## config.mk

```make
export PLATFORM = ihp-sg13g2
export DESIGN_NAME = sin_job_sequencer
export DESIGN_NICKNAME = d
export VERILOG_FILES = /design/src/rtl/sin_job_sequencer.sv
export SDC_FILE = /design/constraint.sdc
export NUM_CORES = 1
export LEC_CHECK = 0
export CAP_MARGIN = 20
export CORE_MARGIN = 20
export CORE_UTILIZATION = 50
export DETAILED_ROUTE_END_ITERATION = 6
export DONT_BUFFER_PORTS = 1
export GPL_TIMING_DRIVEN = 0
export PLACE_DENSITY = 0.67
export RECOVER_POWER = 50
export SETUP_SLACK_MARGIN = 0.1
export SLEW_MARGIN = 20
export SYNTH_ARGS = -nofsm -noshare
export SYNTH_HDL_FRONTEND = slang
export SYNTH_SLANG_ARGS = --single-unit
export TNS_END_PERCENT = 10
```

## constraint.sdc

```tcl
create_clock -name clk -period 2 [get_ports clk]
set_input_delay 0.1 -clock clk [delete_from_list [all_inputs] [get_ports clk]]
set_output_delay 0.1 -clock clk [all_outputs]
set_load 0.005 [all_outputs]
```

## src/rtl/sin_job_sequencer.sv

```systemverilog
// sin_job_sequencer: front-end for the 8.8 fixed-point sine core.
// Accepts unsigned 8.8 angles, range-reduces them into [0, pi/2], launches
// the core, then applies the quadrant sign to the core result.
// Optional feature macro: SIN_SEQ_COS_EN adds the cos_sel input and turns
// the job into sin(x + pi/2).
//
// Handshake rules (both ports): a transfer happens on a rising clk edge
// where valid && ready are both high. in_ready is high only in IDLE and an
// in_valid seen outside IDLE is dropped. out_valid stays high with out_data
// held until out_ready is seen.
module sin_job_sequencer #(
  parameter int           PI_Q      = 804,
  parameter int           HALF_PI_Q = 402,
  parameter int           TWO_PI_Q  = 1608,
  parameter logic [7:0]   YIN_CONST = 8'h00,
  parameter int           TIMEOUT   = 64
) (
  input  logic        clk,
  input  logic        rst,
  input  logic        in_valid,
  output logic        in_ready,
  input  logic [15:0] in_angle,
`ifdef SIN_SEQ_COS_EN
  input  logic        cos_sel,
`endif
  output logic        core_start,
  output logic [15:0] core_xin,
  output logic [7:0]  core_yin,
  input  logic [15:0] core_out,
  input  logic        core_ready,
  output logic        out_valid,
  input  logic        out_ready,
  output logic [15:0] out_data,
  output logic        err,
  output logic [2:0]  dbg_state
);

  typedef enum logic [2:0] {
    ST_IDLE  = 3'd0,
    ST_MOD   = 3'd1,
    ST_QUAD  = 3'd2,
    ST_START = 3'd3,
    ST_GUARD = 3'd4,
    ST_WAIT  = 3'd5,
    ST_OUT   = 3'd6
  } state_t;

  localparam logic [16:0] PI_W   = 17'(PI_Q);
  localparam logic [16:0] HALF_W = 17'(HALF_PI_Q);
  localparam logic [16:0] TWO_W  = 17'(TWO_PI_Q);
  localparam logic [6:0]  T_LAST = 7'(TIMEOUT - 1);

  state_t      state;
  logic [16:0] acc;
  logic        neg;
  logic [6:0]  timer;

  logic [16:0] load_val;
  logic [16:0] quad_sub;
  logic        quad_neg;
  logic [15:0] quad_xin;

  assign core_yin  = YIN_CONST;
  assign dbg_state = state;

  // Value loaded into the accumulator on accept (cosine adds a quarter turn).
  always_comb begin
    load_val = {1'b0, in_angle};
`ifdef SIN_SEQ_COS_EN
    if (cos_sel) load_val = {1'b0, in_angle} + HALF_W;
`endif
  end

  // Quadrant fold: drop a half turn (sets the sign), then reflect about pi/2.
  always_comb begin
    quad_neg = 1'b0;
    quad_sub = acc;
    if (acc >= PI_W) begin
      quad_sub = acc - PI_W;
      quad_neg = 1'b1;
    end
    quad_xin = 16'(quad_sub);
    if (quad_sub > HALF_W) quad_xin = 16'(PI_W - quad_sub);
  end

  // Job sequencer FSM with registered handshake and core-side outputs.
  always_ff @(posedge clk or negedge rst) begin
    if (!rst) begin
      state      <= ST_IDLE;
      in_ready   <= 1'b1;
      core_start <= 1'b0;
      core_xin   <= 16'h0000;
      out_valid  <= 1'b0;
      out_data   <= 16'h0000;
      err        <= 1'b0;
      acc        <= 17'd0;
      neg        <= 1'b0;
      timer      <= 7'd0;
    end else begin
      case (state)
        ST_IDLE: begin
          if (in_valid && in_ready) begin
            acc      <= load_val;
            neg      <= 1'b0;
            in_ready <= 1'b0;
            state    <= ST_MOD;
          end
        end
        ST_MOD: begin
          // One 2*pi subtraction per cycle keeps the datapath a single subtractor.
          if (acc >= TWO_W) acc <= acc - TWO_W;
          else              state <= ST_QUAD;
        end
        ST_QUAD: begin
          acc        <= {1'b0, quad_xin};
          neg        <= quad_neg;
          core_xin   <= quad_xin;
          core_start <= 1'b1;
          state      <= ST_START;
        end
        ST_START: begin
          core_start <= 1'b0;
          timer      <= 7'd0;
          state      <= ST_GUARD;
        end
        ST_GUARD: begin
          // core_ready may still be high from the previous job; skip it.
          state <= ST_WAIT;
        end
        ST_WAIT: begin
          if (core_ready) begin
            out_data  <= neg ? 16'(16'h0000 - core_out) : core_out;
            out_valid <= 1'b1;
            state     <= ST_OUT;
          end else if (timer == T_LAST) begin
            err       <= 1'b1;
            out_data  <= 16'h0000;
            out_valid <= 1'b1;
            state     <= ST_OUT;
          end else begin
            timer <= timer + 7'd1;
          end
        end
        ST_OUT: begin
          if (out_ready) begin
            out_valid <= 1'b0;
            in_ready  <= 1'b1;
            state     <= ST_IDLE;
          end
        end
        default: begin
          out_valid  <= 1'b0;
          core_start <= 1'b0;
          in_ready   <= 1'b1;
          state      <= ST_IDLE;
        end
      endcase
    end
  end

endmodule

```

Word-level counts from Yosys, hierarchy flattened
Index checks and enable logic that the tools add are counted.
- logic and storage cells: 79
- register bits: 64
- output and inout bits: 47
- reductions and logical operators: 17
- bitwise operators: 3
- equal/unequal tests: 14
- multiplexer cells: 27
- add/subtract/negate cells: 5
- $lt $le $gt $ge: 3
- operator list (operator ; count):
    $mux W16 ; 4
    $mux W17 ; 3
    $pmux W17 S3 ; 1
    $pmux W3 S7 ; 1
    $ge A17 B10 Y1 const B ; 1
    $ge A17 B11 Y1 const B ; 1
    $gt A17 B9 Y1 const B ; 1
    $sub A17 B10 Y17 const B ; 1
    $sub A17 B11 Y17 const B ; 1
    $sub A1 B16 Y16 const A ; 1
    $sub A10 B16 Y16 const A ; 1
    $mux W3 ; 5
    $reduce_and A3 Y1 ; 5
    $reduce_or A5 Y1 ; 3
    $mux W7 ; 2
    $pmux W7 S2 ; 1
    $ne A2 B2 Y1 const B ; 6
    $eq A3 B3 Y1 const B ; 3
    $add A7 B1 Y7 const B ; 1
    $eq A7 B6 Y1 const B ; 1
    $eq A3 B2 Y1 const B ; 2
    $mux W1 ; 6
    $pmux W1 S3 ; 2
    $reduce_bool A2 Y1 ; 3
    9 further kinds ; 13

Logic depth before layout (Yosys ltp)
Gate-level depths: netlist (run 1).
- depth after elaboration: 5
- gate-level depth with buffers: 14
- depth with buffers taken out: 9

Worst setup path after synthesis (run 1)
Ideal clock, no wire load.
- kind: register to register
- start point: register acc[4]
- end point: register acc[4]
- cell stages (with the launch flop): 13
- buffers on the path: 3
- setup time: 0.119 ns
- path slack: 0.237 ns
- required time: 1.881 ns
- period minus slack after synthesis: 1.763 ns
- arrival: 1.644 ns
- path through: dfrbpq_1 > buf_8 > or3_1 > buf_4 > a221oi_1 > buf_4 > and4_2 > or3_1 > a21oi_2 > nor2_2 > mux2_1 > xnor2_1 > a21o_1
- word-level cells in the longest chain between the ends: 5
- ends and longest elaborated chain (what ; line ; RTL):
    start: declaration ; 54 ; logic [16:0] acc;
    start signal: assignment ; 103 ; acc <= load_val;
    start signal: assignment ; 111 ; if (acc >= TWO_W) acc <= acc - TWO_W;
    start signal: assignment ; 115 ; acc <= {1'b0, quad_xin};
    $sub A17 B10 Y17 / $ge A17 B10 Y1 (equally long branches) ; 79, 78 ;
    $mux W17 ; 78 ; if (acc >= PI_W) begin
    $sub A10 B16 Y16 / $gt A17 B9 Y1 (equally long branches) ; 83 ; if (quad_sub > HALF_W) quad_xin = 16'(PI_W - quad_sub);
    $mux W16 ; 83 ;
    $pmux W17 S3 ; 100 ; case (state)
Several ways; a longest one is shown, not always the timed one. The select of a mux whose other input is x is not followed.
A chain may end at the register's enable or synchronous reset.

Worst setup path after layout (run 1)
- start point: register acc[4]
- end point: register core_xin[12]
- word-level cells in the longest chain between the ends: 4
- ends and longest elaborated chain (what ; line ; RTL):
    $sub A17 B10 Y17 / $ge A17 B10 Y1 (equally long branches) ; 79, 78 ;
    $mux W17 (*) ; 78 ;
    $sub A10 B16 Y16 / $gt A17 B9 Y1 (equally long branches) ; 83 ;
    $mux W16 (*) ; 83 ;
    end signal: assignment ; 117 ; core_xin <= quad_xin;
    end: declaration ; 27 ; output logic [15:0] core_xin,
Mark *: on every way between the ends. The rest lies on a longest branch, timed or not.

==> run summary, run 1 <==
Largest net degree at the start of global routing = 65
Clk_skew = 0.004003 ns
Post-Route WL = 18500 um
Largest delay share family, worst path = buffers and inverters
Max-Cap Viols = 0
Prevailing post-synth register cell = dfrbpq_1
Synth top cells by count = o21ai_1 (73), dfrbpq_1 (64), nand2_1 (58)
Area share of the largest cell type after synthesis = 0.4011
# nets final = 680
WHS = 0.0001825 ns
Largest fanout on the critical path = 6
Crit path capture type = register
Rows = 32
Leakage Power = 422.4 nW
Core ar. = 0.01510 mm^2
Max Clk Rate = 0.4862 GHz
Post-synth top area cell = dfrbpq_1
H-tree Lvls = 4
Synth Register Bits = 64
Die H = 165.0 um
Failing checks = max-fanout violations, negative setup slack
Pins over their slew limit = 0
Max-fanout violation count = 1
CP Data Arrival Time = 2.27 ns
Worst Hold Class = in -> reg
Total gr overflow = 0
Starting DRT DRC Count = 243
Tot GR Track Use = 0.09124
Final setup viols = 7
Total CTS buffers = 17
CP Data Required Time = 2.21 ns
Worst Setup Start Kind = register
Number of buffers and inverters on the critical path = 7
Post-synthesis cell count = 525
Num tapcells = 0
Mapped Area = 0.007816 mm^2
CP Class = reg -> reg
Share of cells above drive strength 1 = 0.1264
Final setup TNS = -0.2228 ns
Wirelength per Cell = 28.87 um
Vias per cell = 6.479
Synthesis-to-finish area growth = 19.89%
Seq/Total Area, Yosys = 0.4011
Num Clock Sinks = 64
Count leader, synth = o21ai_1
Slowest library cell on the worst path = dfrbpq_2
Clock latency on the worst-skew pair = 0.33 ns
Die W = 165.0 um
Die ar. = 0.02723 mm^2
CTS Buffer Depth = 2
CTS tree = done
DRC violations left = 0
Mean Syn Cell Area = 14.89 um^2
Final Cycle Share = 1.028
Max incr delay on CP = 0.19 ns
Antenna violations before repair = 0
Drt first pass iters = 4
Worst Setup Slack, final = -0.05670 ns
Critical-path cell list = buf_8 -> buf_16 -> or3_1 -> buf_8 -> a221oi_1 -> buf_4 -> buf_8 -> a221oi_1 -> a21oi_2 -> nand3_1 -> buf_1 -> a221oi_1 -> xor2_1 -> buf_1 -> mux2_2
Ranking of synthesized cells by area = dfrbpq_1 (40%), o21ai_1 (8.5%), nand2_1 (5.4%)
Antenna cells = 0
Unrepaired setup endpoints after global routing = yes
Reg clk slew, reported paths = 0.03 ns
RePlAce Congestion = 0.5054
Relative slew slack = 0.8795
Post-layout instance area = 0.009371 mm^2
Dpl ws = -0.3653 ns
Peak VDD IR = 28.96 mV
Run status = complete, but fails checks
PD cells = 772.1 mW/mm^2
ANT nets after route = 0
Clock root buffer = buf_4
I/O Buffers = 0
Vias in the first global route = 4149
Initial core utilization = 0.5178
Final min period = 2.057 ns
Final Hold Fails = 0
Ys Warns = 1
Worst slew pin tran = 0.3021 ns
Inst Count DP = 555
Fill cell count = 793
Placed wire-length estimate after detailed placement = 12760 um
Area post-placement = 0.008034 mm^2
Global-route wire length before repair = 27920 um
Yosys cell types = 38
Num ports = 84
Total number of vias = 4153
Final cell count without fillers = 641
## path summary, 6_finish.rpt
kind	start	endpoint	slack, ns	depth (start not counted)
worst max-delay path	acc[4]$_DFFE_PN0P_	core_xin[12]$_DFFE_PN0P_	-0.06	15
worst min-delay path	in_angle[13]	acc[13]$_DFFE_PN0P_	0.0002	3
worst max register to register	acc[4]$_DFFE_PN0P_	core_xin[12]$_DFFE_PN0P_	-0.06	15
worst min register to register	timer[6]$_DFFE_PN0P_	timer[6]$_DFFE_PN0P_	0.28	1
max in group asynchronous	rst	core_xin[3]$_DFFE_PN0P_	0.98	4
min in group asynchronous	rst	out_data[7]$_DFFE_PN0P_	0.51	2
## placed cells by master, fill, tap and decap left out, types with 3 or more instances in the layout
| cell | count |
|---|---|
| nor3_2 | 4 |
| and3_1 | 4 |
| nand3b_1 | 3 |
| xor2_1 | 11 |
| a221oi_1 | 8 |
| or2_1 | 7 |
| nand3_1 | 20 |
| inv_1 | 23 |
| nor3_1 | 8 |
| nand2_1 | 56 |
| a21o_1 | 14 |
| tielo | 8 |
| and2_1 | 11 |
| buf_8 | 34 |
| dfrbpq_1 | 63 |
| nor2_2 | 4 |
| a22oi_1 | 14 |
| or3_2 | 3 |
| nor2b_1 | 7 |
| dlygate4sd3_1 | 30 |
| buf_2 | 10 |
| or3_1 | 6 |
| xnor2_1 | 24 |
| nand2_2 | 3 |
| o21ai_1 | 73 |
| a21oi_1 | 39 |
| buf_1 | 77 |
| nand2b_1 | 7 |
| buf_4 | 12 |
| nor2_1 | 31 |
| a21oi_2 | 3 |
| mux2_1 | 10 |
## flip-flops by register name (all words and copies together), names as in the netlist
register	cells
timer	7
out_data	16
dbg_state	3
core_start	1
acc	17
core_xin	16
err	1
in_ready	1
out_valid	1
neg	1
## per-layer routing
metal   share of wire  GRT usage  routed length [um]
Metal2           0.50     0.2276                9166
Metal4          0.053   0.002702                 982
Metal3           0.45     0.1442                8341
Metal5        0.00076          0                  14
## repair_timing
action                     4_1_cts  5_1_grt
hold buffers                    29        1
resized for setup               18       16
pin swaps                       13       29
setup endpoints to repair       31       40
setup buffers                   21        7
hold endpoints to repair        90        1
## metrics by stage
step	util	total power, mW
floorplan	-	5.065
global placement	0.5212	5.652
detailed placement	0.5322	5.821
CTS	0.6071	7.092
global route	0.6208	7.680
finish	0.6208	7.236
## worst reg2reg max path, delay by kind of cell, from the launching register on
family                    cells  stage delay (ns)
and+or+nand+nor               2             0.29
buffers and inverters         7             0.67
AOI/OAI and AO/OA             4             0.50
DFF                           1             0.19
muxes                         1             0.10
xor gates and xnor gates      1             0.19
## logic make-up (layout without fill, tap and decap cells)
group | Yosys count | count (layout) | share of synthesized area
XOR/XNOR | 35 | 35 | 0.06500
buffers and inverters | 78 | 187 | 0.1061
other | 1 | 8 | 0.0009286
multiplexers | 11 | 11 | 0.02577
AND/OR/NAND/NOR | 185 | 185 | 0.2092
flip-flops | 64 | 64 | 0.4011
AO/OA/AOI/OAI | 151 | 151 | 0.1919
## where the power goes
part	switching (mW)	total [mW]	internal [mW]
Clock	0.377	0.979	0.602
Combinational	1.89	3.53	1.64
Sequential	0.228	2.72	2.49
Total	2.50	7.24	4.74
## layout make-up
class                      count  area, um^2  share of cell area
multi-input combinational    382        3890              0.4151
sequential                    64        3137              0.3348
timing repair buffer          92        1051              0.1121
buffer                        55       718.5             0.07667
clock buffer                  17       391.9             0.04182
inverter                      23       125.2             0.01336
tie                            8       58.06            0.006196
No activity file was read; power rests on OpenSTA's default activity.
==> run 2: changes to the inputs <==
--- a/config.mk
+++ b/config.mk
@@ -7,4 +7,5 @@
 export LEC_CHECK = 0
 export CAP_MARGIN = 20
+export CORE_ASPECT_RATIO = 1.2
 export CORE_MARGIN = 20
 export CORE_UTILIZATION = 50
==> constraint.sdc (replaced) <==
create_clock -name clk -period 2 [get_ports clk]
set_input_delay 0.1 -clock clk [delete_from_list [all_inputs] [get_ports clk]]
set_output_delay 0.1 -clock clk [all_outputs]
set_load 0.02 [all_outputs]
==> run 2 against run 1 <==
Effect of this change:
- the run still ends with max-fanout violations, negative setup slack unresolved
- global-route usage decreased by 0.26 points
- worst setup slack about the same
- sequential power increased by 7%
- die area increased by 0.15%
- critical path depth unchanged
- critical path type unchanged
- critical endpoint is now acc[12]$_DFFE_PN0P_
- highest routed layer is now Metal4
==> run summary, run 2 (synthesized netlist as in run 1, its figures left out) <==
Drt first pass iters = 4 (unchanged)
Hold_sp = in_angle[6]
Leakage Power = 418.3 nW (-0.97%)
Unrepaired setup endpoints after global routing = yes
Multi-input logic area = 0.003906 mm^2 (+0.42%)
ANT nets after route = 0 (unchanged)
Reg clk slew, reported paths = 0.03 ns (about the same)
Largest fanout on the critical path = 5 (-1)
DRC violations left = 0 (unchanged)
Die W = 154.1 um (-6.6%)
Number of buffers and inverters on the critical path = 6 (-1)
Hold Path Sink = acc[6]$_DFFE_PN0P_
Biggest register = acc
Post-layout util = 0.6319 (+0.01115)
Rows = 35 (+9.4%)
Clk_skew = 0.006330 ns (+0.002327 ns)
Run status = complete, but fails checks
Initial core utilization = 0.5193 (+0.001561)
Final setup TNS = -0.2385 ns (-0.01570 ns)
Most numerous cell on the critical path = a221oi_1
R2R Path Start = acc[4]$_DFFE_PN0P_
Wirelength per Cell = 28.22 um (-2.2%)
Largest net degree at the start of global routing = 65 (unchanged)
Max Clk Rate = 0.4862 GHz (about the same)
Worst slew pin tran = 0.3177 ns (+0.01557 ns)
Core ar. = 0.01505 mm^2 (-0.30%)
Num ports = 84 (unchanged)
Antenna cells = 0 (unchanged)
Total number of vias = 4136 (-0.41%)
Num Clock Sinks = 64 (unchanged)
Fill cell count = 769 (-3.0%)
H-tree Lvls = 4 (unchanged)
Cell count of the worst hold path = 4 (+1)
Final setup viols = 10 (+3)
RePlAce Congestion = 0.5227 (+3.4%)
Post-Route WL = 18290 um (-1.2%)
Clock root buffer = buf_4
Worst Setup Start Kind = register
Max-fanout violation count = 1 (unchanged)
Final Cycle Share = 1.028 (about the same)
Vias in the first global route = 4019 (-3.1%)
Synthesis-to-finish area growth = 21.68%
Dpl ws = -0.3720 ns (-0.006706 ns)
Most common cell after layout, fill and taps aside = buf_1
# nets final = 687 (+1.0%)
Largest regs = acc (17), core_xin (16), out_data (16)
Total gr overflow = 0 (unchanged)
Tot GR Track Use = 0.08865 (-0.002586)
I/O Buffers = 0 (unchanged)
Clock latency on the worst-skew pair = 0.33 ns (about the same)
Share of cells above drive strength 1 = 0.1404 (+0.01407)
Largest delay share family, worst path = compound AO/OA/AOI/OAI gates
Crit path capture type = register
CP Data Arrival Time = 2.26 ns (about the same)
Final Hold Fails = 0 (unchanged)
CP Class = reg -> reg
Slowest library cell on the worst path = a221oi_1
Placed wire-length estimate after detailed placement = 12840 um (+0.58%)
Most frequent cells in the layout = buf_1 (76), o21ai_1 (73), dfrbpq_1 (63), nand2_1 (56), a21oi_1 (37)
Max incr delay on CP = 0.21 ns (+0.02 ns)
R2R Setup Slk = -0.06 ns (about the same)
PD cells = 790.5 mW/mm^2 (+2.4%)
CTS Buffer Depth = 2 (unchanged)
CTS tree = done
Register area = 0.003137 mm^2 (unchanged)
Relative slew slack = 0.8733 (-0.006209)
Failing checks = max-fanout violations, negative setup slack
Starting DRT DRC Count = 290 (+19%)
Total CTS buffers = 17 (unchanged)
Final min period = 2.057 ns (+0.00007950 ns)
Pins over their slew limit = 0 (unchanged)
Die ar. = 0.02728 mm^2 (+0.15%)
Metal3 wire len = 8134 um (-2.5%)
Critical-path cell list = buf_8 -> buf_16 -> or3_1 -> buf_8 -> a221oi_1 -> buf_4 -> buf_8 -> buf_16 -> a221oi_1 -> a21oi_2 -> nand3_1 -> a221oi_1 -> xor2_1 -> a221oi_1 -> a21oi_1
R2R cell count = 15 (unchanged)
Worst Hold Class = in -> reg
Num tapcells = 0 (unchanged)
Metal4 wire len = 880 um (-10%)
Vias per cell = 6.383 (-1.5%)
Global-route wire length before repair = 27230 um (-2.5%)
Peak VDD IR = 10.24 mV (-65%)
Max reg flops = 17 (unchanged)
Worst Setup Slack, final = -0.05678 ns (-0.00007950 ns)
Die H = 177.0 um (+7.2%)
Max-Cap Viols = 0 (unchanged)
Antenna violations before repair = 0 (unchanged)
Worst R2R End = acc[12]$_DFFE_PN0P_
Metal2 WL = 9274 um (+1.2%)
CP Data Required Time = 2.21 ns (about the same)
[run 2: cell count changes in the layout (fill, tap and decap cells not counted), sizes merged]
cell	previous run	this run
buf	134	140
dlygate4sd3	30	31
[run 2: final cells by class]
| cell class | count | area share |
|---|---|---|
| tie | 8 | 0.006105 |
| multi-input combinational | 382 | 0.4107 |
| timing repair buffer | 99 | 0.1225 |
| buffer | 55 | 0.07650 |
| inverter | 23 | 0.01316 |
| clock buffer | 17 | 0.04121 |
| sequential | 64 | 0.3298 |
[run 2: routing by layer]
layer | global-route usage | vias up | share of wire
Metal5 | 0 | - | 0
Metal4 | 0.003220 | 0 | 0.048
Metal3 | 0.1373 | 148 | 0.44
Metal2 | 0.2254 | 1903 | 0.51
Metal1 | - | 2085 | -
[run 2: through the flow]
step           hold WS [ns]  cell area [um^2]  power (mW)  instances
4_1_cts            0.001168              9259       7.359        625
3_3_place_gp         0.2292              7867       5.830        532
6_report            0.01603              9511       7.519        648
5_1_grt            0.006036              9511       7.946        648
2_1_floorplan        0.1970              7867       5.249        532
3_5_place_dp         0.2310              8034       6.004        555
[run 2: worst max-delay path by stage]
stage	depth (start not counted)	from	slack, ns	to
after floorplan	12	acc[4]$_DFFE_PN0P_	0.24	acc[4]$_DFFE_PN0P_
final	15	acc[4]$_DFFE_PN0P_	-0.06	acc[12]$_DFFE_PN0P_
after global routing	15	acc[6]$_DFFE_PN0P_	-0.12	core_xin[15]$_DFFE_PN0P_
after global placement	12	acc[15]$_DFFE_PN0P_	-0.01	acc[12]$_DFFE_PN0P_
after detailed placement	15	acc[4]$_DFFE_PN0P_	-0.37	acc[12]$_DFFE_PN0P_
after CTS	15	acc[4]$_DFFE_PN0P_	-0.04	acc[12]$_DFFE_PN0P_
[run 2: power breakdown]
part           total (mW)  internal (mW)  switching [mW]
clock network       0.962          0.601           0.361
registers            2.90           2.50           0.399
logic                3.66           1.73            1.93
[run 2: repair_timing]
item | in CTS | in global routing
endpoints found under the hold margin | 92 | 0
hold buffers | 31 | 0
gates resized for setup | 26 | 20
pin swaps | 33 | 28
setup endpoints to repair | 31 | 40
setup buffers | 22 | 13
[run 2: worst register-to-register path, delay by kind of cell, from the launching register on]
| family | cells | stage delay, ns |
|---|---|---|
| xor+xnor | 1 | 0.13 |
| simple gates | 2 | 0.29 |
| buf+inv | 6 | 0.52 |
| compound gates | 6 | 0.81 |
| flops | 1 | 0.19 |
==> run 3: changes to the inputs <==
Settings changed: ABC_AREA from default to 1.
==> run 3 against run 2 <==
Effect of this change:
- the run still ends with max-fanout violations, negative setup slack unresolved
- sequential power up 2%
- non-clock buffer count down 21
- worst setup slack worse by 0.16 ns
- clock skew up 0.0082 ns
- sequential share of layout area up 1.3 points
==> run summary, run 3 <==
Final setup viols = 30 (+20)
# nets final = 724 (+5.4%)
Max-Cap Viols = 0 (unchanged)
Max-fanout violation count = 1 (unchanged)
Rows = 34 (-2.9%)
Pins over their slew limit = 0 (unchanged)
Area post-placement = 0.007524 mm^2 (-6.3%)
Largest regs = acc (17), core_xin (16), out_data (16)
Worst Hold Class = in -> reg
Drt first pass iters = 4 (unchanged)
Inst Count DP = 578 (+4.1%)
Ys Warns = 1 (unchanged)
Run status = complete, but fails checks
ANT nets after route = 0 (unchanged)
Post-layout instance area = 0.009172 mm^2 (-3.6%)
Num tapcells = 0 (unchanged)
Clk_skew = 0.01450 ns (+0.008170 ns)
Worst Setup Start Kind = register
Worst Setup Slack, final = -0.2131 ns (-0.1563 ns)
Die ar. = 0.02606 mm^2 (-4.5%)
Crit path capture type = register
Wirelength per Cell = 26.15 um (-7.4%)
Max reg flops = 17 (unchanged)
Antenna violations before repair = 0 (unchanged)
Total number of vias = 4235 (+2.4%)
RePlAce Congestion = 0.4943 (-5.4%)
Placed wire-length estimate after detailed placement = 12380 um (-3.5%)
Most common cell after layout, fill and taps aside = inv_1
Hold_sp = in_valid
Area share of the largest cell type after synthesis = 0.4262 (+0.02501)
Post-layout util = 0.6464 (+0.01447)
Hold Path Sink = dbg_state[0]$_DFFE_PN0P_
DRC violations left = 0 (unchanged)
Post-synthesis cell count = 555 (+5.7%)
Cell count of the worst hold path = 4 (unchanged)
Peak VDD IR = 13.48 mV (+32%)
Count leader, synth = inv_1
Post-Route WL = 17910 um (-2.1%)
Core ar. = 0.01419 mm^2 (-5.7%)
Fill cell count = 731 (-4.9%)
Vias in the first global route = 3978 (-1.0%)
Failing checks = max-fanout violations, negative setup slack
Share of cells above drive strength 1 = 0.1854 (+0.04497)
Max Clk Rate = 0.4519 GHz (-7.1%)
Register area = 0.003141 mm^2 (+0.12%)
Seq/Total Area, Yosys = 0.4262 (+0.02501)
Initial core utilization = 0.5185 (-0.0008068)
Biggest register = acc
Largest net degree at the start of global routing = 65 (unchanged)
Most frequent cells in the layout = inv_1 (84), buf_1 (71), nand2_1 (62), dfrbpq_1 (61), o21ai_1 (54)
Power Total = 6.990 mW (-7.0%)
Final setup TNS = -3.977 ns (-3.738 ns)
R2R cell count = 22 (+7)
Final min period = 2.213 ns (+0.1563 ns)
R2R Path Start = acc[3]$_DFFE_PN0P_
Starting DRT DRC Count = 306 (+5.5%)
Global-route wire length before repair = 26510 um (-2.6%)
Largest fanout on the critical path = 6 (+1)
Synthesis-to-finish area growth = 24.66%
Final Cycle Share = 1.107 (+0.07817)
I/O Buffers = 0 (unchanged)
Yosys cell types = 32 (-16%)
WHS = 0.02736 ns (+0.01133 ns)
Total gr overflow = 0 (unchanged)
Clock root buffer = buf_4
Final cell count without fillers = 685 (+5.7%)
Post-synth top area cell = dfrbpq_1
Clock latency on the worst-skew pair = 0.34 ns (about the same)
CP Data Arrival Time = 2.41 ns (+0.15 ns)
Prevailing post-synth register cell = dfrbpq_1
Mapped Area = 0.007357 mm^2 (-5.9%)
Relative slew slack = 0.8981 (+0.02484)
Antenna cells = 0 (unchanged)
Multi-input logic area = 0.003576 mm^2 (-8.5%)
Synth top cells by count = inv_1 (89), nand2_1 (80), dfrbpq_1 (64)
R2R Setup Slk = -0.21 ns (-0.16 ns)
Vias per cell = 6.182 (-3.1%)
Worst R2R End = acc[14]$_DFFE_PN0P_
Unrepaired setup endpoints after global routing = yes
Synth Register Bits = 64 (unchanged)
Worst slew pin tran = 0.2554 ns (-0.06228 ns)
Mean Syn Cell Area = 13.26 um^2 (-11%)
Num ports = 84 (unchanged)
Leakage Power = 373.3 nW (-11%)
CTS Buffer Depth = 2 (unchanged)
CTS tree = done
Reg clk slew, reported paths = 0.04 ns (about the same)
Dpl ws = -0.4816 ns (-0.1097 ns)
H-tree Lvls = 4 (unchanged)
Tot GR Track Use = 0.09054 (+0.001888)
PD cells = 762.1 mW/mm^2 (-3.6%)
Num Clock Sinks = 64 (unchanged)
Ranking of synthesized cells by area = dfrbpq_1 (43%), nand2_1 (7.9%), o21ai_1 (6.7%)
Die W = 150.7 um (-2.2%)
Final Hold Fails = 0 (unchanged)
CP Class = reg -> reg
Die H = 172.9 um (-2.3%)
Total CTS buffers = 17 (unchanged)
CP Data Required Time = 2.20 ns (about the same)
-- run 3: changes by cell type in the layout (fill, tap and decap cells not counted), sizes merged, moves of 12 or more --
cell	delta
buf	-26
inv	+67
nand2	+55
nand3	+31
nor2	+12
o21ai	-19
xnor2	-12
-- run 3: worst max-delay path, cell delays in order (launching register included) --
cell      delay [ns]
dfrbpq_2        0.19
buf_8           0.07
nor2_2          0.10
nand2_2         0.08
nand2_2         0.05
nand2_2         0.06
nand2_2         0.04
buf_1           0.10
nand4_1         0.11
buf_4           0.12
nor3_2          0.13
buf_8           0.12
nand2_2         0.05
nand2_2         0.05
nand2_2         0.06
nand3_1         0.09
nand2_2         0.08
nand2_2         0.07
nand2_2         0.10
buf_8           0.11
nand2_2         0.04
nand3_1         0.14
a21oi_1         0.11
-- run 3: worst max path at each step --
| stage | depth (start not counted) | endpoint | slack [ns] | startpoint |
|---|---|---|---|---|
| CTS | 26 | core_xin[5]$_DFFE_PN0P_ | -0.08 | acc[4]$_DFFE_PN0P_ |
| global placement | 19 | acc[4]$_DFFE_PN0P_ | -0.14 | acc[3]$_DFFE_PN0P_ |
| floorplan | 22 | acc[4]$_DFFE_PN0P_ | 0.15 | acc[3]$_DFFE_PN0P_ |
| detailed placement | 24 | acc[5]$_DFFE_PN0P_ | -0.48 | acc[3]$_DFFE_PN0P_ |
| finish | 22 | acc[14]$_DFFE_PN0P_ | -0.21 | acc[3]$_DFFE_PN0P_ |
| global route | 22 | acc[14]$_DFFE_PN0P_ | -0.40 | acc[3]$_DFFE_PN0P_ |
-- run 3: logic make-up after synthesis --
family                    Yosys count  share of synthesized area
xor gates and xnor gates           14                    0.02762
other                               1                  0.0009865
AOI/OAI and AO/OA                 117                     0.1563
DFF                                64                     0.4262
buffers and inverters             117                     0.1028
and+or+nand+nor                   242                     0.2861
-- run 3: metal layers --
| layer | global-route usage | share of wire | routed length (um) | vias up |
|---|---|---|---|---|
| Metal1 | - | - | - | 2104 |
| Metal2 | 0.2414 | 0.55 | 9766 | 1931 |
| Metal5 | 0 | 0.00061 | 11 | - |
| Metal3 | 0.1298 | 0.40 | 7096 | 196 |
| Metal4 | 0.001363 | 0.058 | 1036 | 4 |
-- run 3: cell type report --
class,instances,area share
plain buffers,27,0.02888
clock buffers,17,0.04273
inverters,90,0.05500
multi-input cells,373,0.3899
flip-flops and latches,64,0.3424
tie cells,8,0.006330
repair buffers,106,0.1347
-- run 3: report_power, final --
| group | total (mW) | internal, mW | switching, mW |
|---|---|---|---|
| Clock | 0.956 | 0.602 | 0.354 |
| Sequential | 2.97 | 2.52 | 0.452 |
| Combinational | 3.06 | 1.23 | 1.83 |
| Total | 6.99 | 4.35 | 2.64 |
-- run 3: timing repair --
item,4_1_cts,5_1_grt
cloned,0,0
setup buffers,31,13
setup endpoints to repair,45,42
resized for setup,23,40
pin swaps,13,19
endpoints found under the hold margin,99,0
hold buffers,36,0
